### config.mk
export PLATFORM = asap7
export DESIGN_NAME = pri_encoder_83
export DESIGN_NICKNAME = d
export VERILOG_FILES = /design/src/rtl/pri_encoder_83.sv
export SDC_FILE = /design/constraint.sdc
export NUM_CORES = 1
export LEC_CHECK = 0
export ABC_AREA = 0
export BUFFER_PORTS_ARGS = -buffer_cell BUFx2_ASAP7_75t_R
export CORE_AREA = 1 1 6.5 6.7
export CORNER = TC
export CTS_BUF_LIST = BUFx4_ASAP7_75t_R BUFx8_ASAP7_75t_R BUFx16f_ASAP7_75t_R
export DETAILED_ROUTE_END_ITERATION = 16
export DIE_AREA = 0 0 7.5 7.7
export MAX_ROUTING_LAYER = M5
export PLACE_DENSITY = 0.81
export SLEW_MARGIN = 20
export SYNTH_ARGS = -nofsm -noshare
export SYNTH_HDL_FRONTEND = slang
export SYNTH_SLANG_ARGS = --single-unit
export TNS_END_PERCENT = 1
### constraint.sdc
# times in ps, capacitances in fF
create_clock -name clk -period 550 [get_ports clk]
set_input_delay 110 -clock clk [delete_from_list [all_inputs] [get_ports clk]]
set_output_delay 110 -clock clk [all_outputs]
set_load 0.5 [all_outputs]
### src/rtl/pri_encoder_83.sv
// Registered 8-to-3 priority encoder with request capture, enable gating,
// acknowledge handshake, pending count and a sticky overrun flag.
module pri_encoder_83 (
    input  logic       clk,
    input  logic       rst,
    input  logic [7:0] iData,
    input  logic [1:0] iEna,
    input  logic       iAck,
    output logic [2:0] oData,
    output logic       oValid,
    output logic [3:0] oCount,
    output logic       oOverrun
);

    typedef enum logic {
        IDLE,
        PRESENT
    } state_t;

    state_t     state;
    state_t     state_next;
    logic [7:0] prev;
    logic [7:0] pend;
    logic [7:0] pend_next;
    logic [7:0] rise;
    logic [7:0] set_mask;
    logic [7:0] clr_mask;
    logic [2:0] top;
    logic [2:0] data_next;
    logic       overrun_next;

    // Capture is open only for G1 high and G2 low; edges while closed are dropped.
    always_comb begin
        rise     = iData & ~prev;
        set_mask = (iEna == 2'b10) ? rise : 8'h00;
    end

    // Ascending scan, so the highest set bit is the one left in top.
    always_comb begin
        top = 3'd0;
        for (int i = 0; i < 8; i++) begin
            if (pend[i]) begin
                top = i[2:0];
            end
        end
    end

    always_comb begin
        state_next = state;
        data_next  = oData;
        clr_mask   = 8'h00;
        case (state)
            IDLE: begin
                if (pend != 8'h00) begin
                    data_next  = top;
                    state_next = PRESENT;
                end
            end
            PRESENT: begin
                if (iAck) begin
                    clr_mask   = 8'h01 << oData;
                    state_next = IDLE;
                end
            end
            default: begin
                state_next = IDLE;
            end
        endcase
    end

    // Set wins over clear on the same bit; only an edge on a bit that stays pending overruns.
    always_comb begin
        pend_next    = (pend & ~clr_mask) | set_mask;
        overrun_next = oOverrun | (|(set_mask & pend & ~clr_mask));
    end

    always_comb begin
        oValid = (state == PRESENT);
        oCount = 4'd0;
        for (int i = 0; i < 8; i++) begin
            oCount = oCount + {3'b000, pend[i]};
        end
    end

    always_ff @(posedge clk) begin
        if (rst) begin
            state    <= IDLE;
            prev     <= 8'h00;
            pend     <= 8'h00;
            oData    <= 3'd0;
            oOverrun <= 1'b0;
        end else begin
            state    <= state_next;
            prev     <= iData;
            pend     <= pend_next;
            oData    <= data_next;
            oOverrun <= overrun_next;
        end
    end

endmodule

==> qor.yml, run 1 <==
status: "finished with violations"
violations: "negative setup slack"
regToRegSetupSlack_ps: 291
layout_setup_ws_ps: -39.3
yosysSeqAreaShare_pct: 38.3
grt-ovfl-total: 0
rr_endpoint: "oOverrun"
max_cap_violations: 0
synth_area_per_cell_um2: 0.132
post-route-drc-count: 0
nNetsFinal: 168
synth_nets: 138
synth_seq_cells: 21
total_power_uw: 107
synth_flop_cell: "DFFHQNx1"
synth_area_um2: 16.0
wirelength_um: 299
cp_common_cell: "FAx1"
wl_m3_um: 161
hold_depth: 2
synth_top_area_share_pct: 38.3
crit_path_start: "pend[1]"
post-synth-top-count-cell: "DFFHQNx1"
grt_pass1_wl_um: 493
syn2layout_area_growth_pct: 21.3
ff2ff_path_depth: 5
first_iter_violations: 37
grt_pass1_vias: 1186
skew_ps: 2.48
syn_inst: 121
yosys.area.top_type: "DFFHQNx1"
routed-via-count: 1202
n_fill_cell: 167
finalCriticalPeriod_ps: 589
min_path_type: "in -> reg"
arrival_ps: 479
cts_tree: "done"
critical_path.cell_chain: "FAx1 -> INVx1 -> FAx1 -> INVx1 -> FAx1 -> FAx1 -> INVx1 -> AND4x1 -> AOI21x1 -> BUFx3"
rows: 20
cellLeakagePower_nw: 17.2
dpl_cell_area_um2: 18.5
path_max_fanout: 2
yosys_warnings: 1
relSlewSlack_pct: 65.1
end_kind: "output pin"
cpMaxStageDelayCell: "FAx1"
fin_crit_sh_pct: 107
regArea_um2: 6.12
worst_pin_slew_ps: 112
initial_core_util_pct: 54.4
multi_input_area_um2: 8.59
drive_gt1_share_pct: 48.0
grtUsageTotal_pct: 8.65
synthTopCellsByArea: "DFFHQNx1 38%, AND2x2 8.7%, OA21x2 7.7%"
n_antenna_cell: 0
wl_m4_um: 18
postRouteAntennaNets: 0
slew_viol_final: 0
wl_m2_um: 110
ys_top_cells_by_count: "21 x DFFHQNx1, 16 x AND2x2, 16 x INVx1, 12 x OA21x2, 7 x AND4x1"
htree_levels: 1
rsz0062_at_grt: "true"
setup_viol: 3
irDropWorstVdd_uv: 2780
min_to: "oData[1]"
insertion_delay_ps: 52
via_per_inst: 6.33
wire_per_inst_um: 1.57
first_pass_iters: 3
dp_hpwl_um: 245
yosysUniqueCellTypes: 27
fp.dieH_um: 7.70
cts_made_buffers: 3
fp.coreArea_um2: 29.5
clkTransAtPathRegs_ps: 24
p_per_area_nw_per_um2: 5500
routabilityCongestion: 0.545
min_from: "rst"
ios: 22
async_reset_ff_share_pct: 0
slowest_delay_ps: 74
cts-root-buf: "BUFx4"
path_class: "reg -> out"
cp.required_ps: 440
cts_buffer_depth: 2
fp.dieW_um: 7.50
portBuffers: 21
fin_area_um2: 19.4
grt_start_max_net_pins: 19
clock_sinks: 21
fin_setup_tns_ps: -102
final-hold-violation-count: 0
max_freq_ghz: 1.70
dieArea_um2: 57.8
reg2reg_from: "oData[0]"
critPathLaunchType: "flip-flop"
==> worst max-delay path: cells and delay by family (launching register included) <==
kind / cells / cell delay, ps
flip-flops: 1 / 64
AND/OR/NAND/NOR: 1 / 39
adder cells (fa/ha/maj): 4 / 225
AO/OA/AOI/OAI: 1 / 12
buffers and inverters: 4 / 85
==> where the power goes <==
group          total (mW)  internal (mW)  switching, mW
sequential         0.0540         0.0491        0.00481
combinational      0.0285         0.0157         0.0128
clock              0.0244         0.0104         0.0140
==> metrics by stage <==
| step | worst slack (ps) | util [%] | std cells | hold WS (ps) |
|---|---|---|---|---|
| CTS | -25.8 | 65.3 | 188 | 71.2 |
| detailed placement | 9.87 | 62.8 | 180 | 76.1 |
| finish | -39.3 | 65.9 | 190 | 70.2 |
| floorplan | 48.1 | - | 121 | 71.4 |
| global placement | 30.2 | 62.8 | 180 | 74.4 |
| global route | -51.8 | 65.9 | 190 | 71.8 |
==> layout by cell type (no fill, tap or decap), types with 2 or more instances in the layout <==
| cell type | synthesis | final |
|---|---|---|
| AND5x1 | 3 | 3 |
| BUFx2 | 2 | 19 |
| FAx1 | 4 | 4 |
| NAND2x1 | 2 | 2 |
| OA21x2 | 12 | 12 |
| XNOR2x2 | 2 | 2 |
| INVx1 | 16 | 16 |
| DFFHQNx1 | 21 | 21 |
| AO21x1 | 2 | 2 |
| INVx2 | 1 | 2 |
| AND3x1 | 5 | 5 |
| OR5x2 | 2 | 2 |
| BUFx3 | 0 | 9 |
| AO32x1 | 5 | 5 |
| AND4x1 | 7 | 7 |
| BUFx4 | 0 | 3 |
| AND2x2 | 16 | 16 |
| OA211x2 | 2 | 2 |
| OR5x1 | 4 | 4 |
| NOR2x1 | 2 | 2 |
| INVx4 | 2 | 2 |
| AOI21x1 | 2 | 2 |
| AOI211x1 | 3 | 3 |
==> flip-flops by register name (all words and copies together), names as in the netlist <==
register,count
oData,3
oOverrun,1
oValid,1
pend,8
prev,8
==> worst max path at each step <==
| stage | end | slack (ps) |
|---|---|---|
| 6_report | oCount[2] | -39 |
| 5_1_grt | oCount[2] | -52 |
| 4_1_cts | oCount[2] | -26 |
| 3_5_place_dp | oCount[2] | 10 |
| 3_3_place_gp | oCount[2] | 30 |
| 2_1_floorplan | oCount[2] | 48 |
==> per-layer routing <==
metal | global-route usage [%] | vias to the layer above | part of all wire (%)
M2 | 12.9 | 638 | 37
M6 | - | 0 | 0
M5 | 2.52 | 0 | 3.0
M1 | - | 481 | -
M4 | 1.98 | 14 | 6.0
M3 | 14.7 | 69 | 54
M7 | - | - | 0
==> kinds of logic (layout without fill, tap and decap cells) <==
kind of cell	Yosys count	in the layout	synth area share [%]
AND/OR/NAND/NOR	44	44	26.6
adder cells (fa/ha/maj)	4	4	5.10
buffers and inverters	23	52	8.11
flip-flops	21	21	38.3
XOR/XNOR	2	2	2.00
AO/OA/AOI/OAI	27	27	19.9
==> final cells by class <==
class                   instances  area share, %
repair buffers                 28           11.2
inverters                      20           5.18
clock inverters                 1          0.300
multi-input cells              77           44.2
well taps                      40           6.01
clock buffers                   3           1.58
flip-flops and latches         21           31.5
==> repair_timing <==
item / in CTS / in global routing
pin swaps: 3 / 3
gates resized for setup: 1 / 1
endpoints found under the setup margin: 3 / 3
hold buffers: 0 / 0
setup buffers: 4 / 2
(Power assumes the default switching activity.)
==> run 2, diff against run 1 <==
- REMOVE_ABC_BUFFERS: not set -> 1
==> run 2 against run 1 <==
Die area is the same; highest routed layer unchanged; via count up 0.83%; the flow still finishes with violations (negative setup slack); critical endpoint unchanged; power is essentially flat; clock power is essentially flat; largest power group unchanged; combinational power hardly changed.
==> qor.yml, run 2 (same netlist as run 1, synthesis figures left out) <==
status: "finished with violations"
violations: "negative setup slack"
rsz0062_at_grt: "true"
syn2layout_area_growth_pct: 20.8
fp.dieH_um: 7.70  # unchanged
final_cell_mix: "21 x DFFHQNx1, 19 x BUFx2, 16 x INVx1, 16 x AND2x2, 12 x OA21x2"
via_per_inst: 6.41  # +1.4%
critPathLaunchType: "flip-flop"
rr_endpoint: "oOverrun"
relSlewSlack_pct: 63.4  # -1.7 points
fp.coreArea_um2: 29.5  # unchanged
max_freq_ghz: 1.72  # +1.4%
clkTransAtPathRegs_ps: 24  # about the same
dpl_cell_area_um2: 18.5  # unchanged
cp_common_cell: "FAx1"
htree_levels: 1  # unchanged
grtUsageTotal_pct: 8.68  # +0.031 points
reg2reg_from: "oData[1]"
skew_ps: 2.89  # +0.413 ps
min_to: "oData[1]"
hold_buffers: 0  # unchanged
min_from: "rst"
nNetsFinal: 167  # -0.60%
initial_core_util_pct: 54.4  # unchanged
critical_path.cell_chain: "FAx1 -> INVx1 -> FAx1 -> INVx1 -> FAx1 -> FAx1 -> INVx1 -> AND4x1 -> AOI21x1 -> BUFx3"
cts-root-buf: "BUFx4"
arrival_ps: 471  # -8 ps
rows: 20  # unchanged
postRouteAntennaNets: 0  # unchanged
cts_made_buffers: 3  # unchanged
first_iter_violations: 22  # -41%
grt_pass1_vias: 1184  # -0.17%
post-route-drc-count: 0  # unchanged
final_common_cell: "DFFHQNx1"
setup_viol: 3  # unchanged
dp_hpwl_um: 241  # -1.8%
dp_cells: 180  # unchanged
wirelength_um: 304  # +1.7%
finalCriticalPeriod_ps: 581  # -8.03 ps
portBuffers: 21  # unchanged
fin_crit_sh_pct: 106  # -1.5 points
p_per_area_nw_per_um2: 5530  # +0.51%
path_class: "reg -> out"
cellLeakagePower_nw: 17.0  # -1.0%
final-hold-violation-count: 0  # unchanged
final_cells: 189  # -0.53%
cp.required_ps: 440  # about the same
fin_area_um2: 19.3  # -0.45%
routed-via-count: 1212  # +0.83%
preCtsSetupSlack_ps: 5.87  # -4.00 ps
ff2ff_path_depth: 5  # unchanged
grt_pass1_wl_um: 497  # +0.81%
drive_gt1_share_pct: 47.7  # -0.35 points
max_cap_violations: 0  # unchanged
slowest_delay_ps: 69  # -5 ps
regToRegSetupSlack_ps: 289  # about the same
min_path_type: "in -> reg"
irDropWorstVdd_uv: 3420  # +23%
first_pass_iters: 4  # +1
cts_buffer_depth: 2  # unchanged
cpMaxStageDelayCell: "FAx1"
reg_top3: "pend (8), prev (8), oData (3)"
clock_sinks: 21  # unchanged
slew_viol_final: 0  # unchanged
wire_per_inst_um: 1.61  # +2.2%
n_antenna_cell: 0  # unchanged
layout_setup_ws_ps: -31.3  # +8.03 ps
ios: 22  # unchanged
grt_start_max_net_pins: 19  # unchanged
routabilityCongestion: 0.520  # -4.6%
hold_depth: 2  # unchanged
total_power_uw: 107  # about the same
fp.dieW_um: 7.50  # unchanged
end_kind: "output pin"
grt-ovfl-total: 0  # unchanged
path_max_fanout: 2  # unchanged
worst_pin_slew_ps: 117  # +5.45 ps
insertion_delay_ps: 53  # about the same
cts_tree: "done"
dieArea_um2: 57.8  # unchanged
fin_setup_tns_ps: -75.8  # +26.4 ps
==> run 2: cell count changes in the layout (fill, tap and decap cells not counted) <==
cell / delta
BUFx3: -1
==> run 2: per-layer routing <==
layer,vias to the layer above,GRT usage [%],routed length (um)
M1,479,-,-
M2,643,13.3,112
M3,74,14.9,159
M4,16,1.91,21
M5,0,2.07,10
M6,0,-,0
M7,-,-,0
==> run 2: final cells by class <==
class / count / area [um^2]
clock inverter: 1 / 0.0583
inverter: 20 / 1.01
timing repair buffer: 27 / 2.08
tap: 40 / 1.17
fill: 162 / 10.1
clock buffer: 3 / 0.306
multi-input combinational: 77 / 8.59
sequential: 21 / 6.12
==> run 2: worst max path at each step <==
stage                            to  startpoint  cells past startpoint
after floorplan           oCount[2]     pend[3]                      9
after global placement    oCount[2]     pend[1]                     10
after detailed placement  oCount[2]     pend[1]                     10
after CTS                 oCount[2]     pend[3]                     10
after global routing      oCount[2]     pend[0]                     10
final                     oCount[2]     pend[0]                     10
==> run 2: what timing repair did <==
item                                    4_1_cts  5_1_grt
setup buffers                                 4        1
pin swaps                                     2        3
gates resized for setup                       1        1
gates cloned                                  0        0
endpoints found under the setup margin        3        3
==> run 2: metrics by stage <==
step                util, %  hold WS [ps]
floorplan                 -          71.6
global placement       62.8          73.5
detailed placement     62.8          74.3
CTS                    65.3          70.2
global route           65.6          69.0
finish                 65.6          69.9
==> run 2: worst max-delay path: cells and delay by family, from the launching register on <==
family	cells	cell delay (ps)
AND/OR/NAND/NOR	1	40
flip-flops	1	64
buffers and inverters	4	81
adder cells (fa/ha/maj)	4	221
AO/OA/AOI/OAI	1	13
==> run 2: where the power goes <==
part | leakage [nW] | total [mW] | internal [mW] | switching [mW]
clock | 0.409 | 0.0245 | 0.0104 | 0.0141
combinational | 11.9 | 0.0284 | 0.0156 | 0.0128
sequential | 4.73 | 0.0540 | 0.0491 | 0.00488
==> run 3, diff against run 2 <==
- CORE_AREA: 1 1 6.5 6.7 -> 1 1 7.1 7.3
- DIE_AREA: 0 0 7.5 7.7 -> 0 0 8.1 8.3
- PLACE_DENSITY: 0.81 -> 0.69
==> run 3 against run 2 <==
The run still ends with negative setup slack unresolved; register-to-register slack hardly changed; worst hold slack better by 1.5 ps; sequential cell count did not move; clock-buffer cell count grew 1; utilization is 12 points lower; cell count rose by 5.3%; sequential share of layout area fell by 0.99 points; global-route usage decreased by 0.72 points; design area is 3.2% higher; setup slack gained 2.3 ps; highest routed layer unchanged.
==> qor.yml, run 3 (same netlist as run 1, synthesis figures left out) <==
dp_cells: 186  # +3.3%
grtUsageTotal_pct: 7.96  # -0.72 points
fp.dieH_um: 8.30  # +7.8%
clockPowerShare_pct: 24.1  # +1.2 points
ios: 22  # unchanged
multi_input_area_um2: 8.59  # unchanged
hold_buffers: 0  # unchanged
pwr-share-seq_pct: 49.3  # -1.2 points
finish.utilization_pct: 53.1  # -12 points
p_switching_uw: 31.4  # -1.4%
reg_top3: "pend (8), prev (8), oData (3)"
cp_common_cell: "FAx1"
cts-root-buf: "BUFx4"
dieArea_um2: 67.2  # +16%
final_cell_mix: "21 x DFFHQNx1, 19 x BUFx2, 16 x INVx1, 16 x AND2x2, 12 x OA21x2"
critical_path.cell_chain: "FAx1 -> INVx1 -> FAx1 -> INVx1 -> FAx1 -> FAx1 -> INVx1 -> AND4x1 -> AOI21x1 -> BUFx3"
cp.required_ps: 440  # about the same
layout_setup_ws_ps: -29.0  # +2.30 ps
clock_sinks: 21  # unchanged
cts_tree: "done"
max_cap_violations: 0  # unchanged
fin_area_um2: 20.0  # +3.2%
violations: "negative setup slack"
path_class: "reg -> out"
wire_per_inst_um: 1.59  # -0.96%
grt_pass1_vias: 1189  # +0.42%
p_per_area_nw_per_um2: 5510  # -0.48%
routabilityCongestion: 0.545  # +4.7%
path_max_fanout: 2  # unchanged
critPathLaunchType: "flip-flop"
final_cells: 199  # +5.3%
irDropWorstVdd_uv: 1730  # -49%
syn2layout_area_growth_pct: 24.7
intPower_uw: 78.5  # +4.5%
wirelength_um: 317  # +4.3%
first_iter_violations: 21  # -4.5%
cp_num_buf_inv: 4  # unchanged
n_fill_cell: 209  # +29%
routed-via-count: 1227  # +1.2%
nNetsFinal: 171  # +2.4%
htree_levels: 1  # unchanged
grt_start_max_net_pins: 19  # unchanged
status: "finished with violations"
rows: 23  # +15%
via_per_inst: 6.17  # -3.8%
first_pass_iters: 2  # -2
postRouteAntennaNets: 0  # unchanged
grt_pass1_wl_um: 518  # +4.2%
dp_hpwl_um: 244  # +1.4%
cts_buffer_depth: 2  # unchanged
skew_ps: 2.77  # -0.126 ps
end_kind: "output pin"
path_delay_family: "adder cells"
fin_crit_sh_pct: 105  # -0.42 points
initial_core_util_pct: 42.6  # -12 points
grt-ovfl-total: 0  # unchanged
slew_viol_final: 0  # unchanged
dpl_cell_area_um2: 18.7  # +0.95%
portBuffers: 21  # unchanged
post-route-drc-count: 0  # unchanged
cellLeakagePower_nw: 18.0  # +5.8%
worst_pin_slew_ps: 119  # +1.78 ps
fp.dieW_um: 8.10  # +8.0%
clkTransAtPathRegs_ps: 22  # -2 ps
relSlewSlack_pct: 62.8  # -0.56 points
drive_gt1_share_pct: 49.0  # +1.4 points
cts_made_buffers: 3  # unchanged
slowest_delay_ps: 68  # about the same
finalCriticalPeriod_ps: 579  # -2.30 ps
min_path_type: "in -> reg"
combPwrFrac_pct: 26.6  # about the same
final_common_cell: "DFFHQNx1"
n_antenna_cell: 0  # unchanged
max_freq_ghz: 1.73  # +0.40%
cpMaxStageDelayCell: "FAx1"
swShare_pct: 28.6  # -1.2 points
rsz0062_at_grt: "true"
insertion_delay_ps: 52  # about the same
arrival_ps: 469  # -2 ps
final-hold-violation-count: 0  # unchanged
regArea_um2: 6.12  # unchanged
fp.coreArea_um2: 37.6  # +28%
setup_viol: 3  # unchanged
## run 3: cell types whose count changed in the layout (fill, tap and decap cells not counted)
cell / change
INVx2: -1
BUFx3: +3
BUFx6f: +1
BUFx4: +1
## run 3: metrics by stage
| stage | hold WS [ps] | setup TNS, ps | setup slack [ps] | power (mW) |
|---|---|---|---|---|
| 2_1_floorplan | 71.6 | 0 | 48.1 | 0.0747 |
| 3_3_place_gp | 74.5 | 0 | 29.3 | 0.0819 |
| 3_5_place_dp | 75.6 | 0 | 11.3 | 0.0824 |
| 4_1_cts | 70.9 | -48.0 | -24.9 | 0.109 |
| 5_1_grt | 71.2 | -126 | -48.1 | 0.113 |
| 6_report | 71.4 | -73.5 | -29.0 | 0.110 |
## run 3: final timing paths
check	endpoint	from	cells after the start	slack (ps)
worst max-delay path	oCount[2]	pend[1]	10	-29
worst max register to register	oOverrun	oData[0]	5	288
worst min register to register	pend[5]	prev[5]	2	75
worst min-delay path	oData[1]	rst	2	71
## run 3: layout make-up
| cell class | instances | share of cell area [%] |
|---|---|---|
| Sequential cell | 21 | 30.7 |
| Timing Repair Buffer | 31 | 12.5 |
| Clock buffer | 4 | 2.05 |
| Inverter | 20 | 5.04 |
| Multi-Input combinational cell | 77 | 43.0 |
| Tap cell | 46 | 6.72 |
## run 3: power groups by stage
stage | clock network [mW] | registers, mW | logic, mW
floorplan | 0 | 0.0553 | 0.0193
global placement | 0 | 0.0558 | 0.0261
detailed placement | 0 | 0.0560 | 0.0264
CTS | 0.0268 | 0.0541 | 0.0279
global route | 0.0276 | 0.0544 | 0.0307
finish | 0.0265 | 0.0542 | 0.0292
## run 3: layer usage
metal	global-route usage [%]	wire length (um)
M5	2.10	11
M2	12.2	120
M4	2.01	26
M7	-	0
M3	13.2	158
M6	-	0
## run 3: what timing repair did
item	CTS	global route
setup buffers	5	4
cloned	0	0
resized for setup	1	2
pin swaps	3	6
setup endpoints to repair	3	3
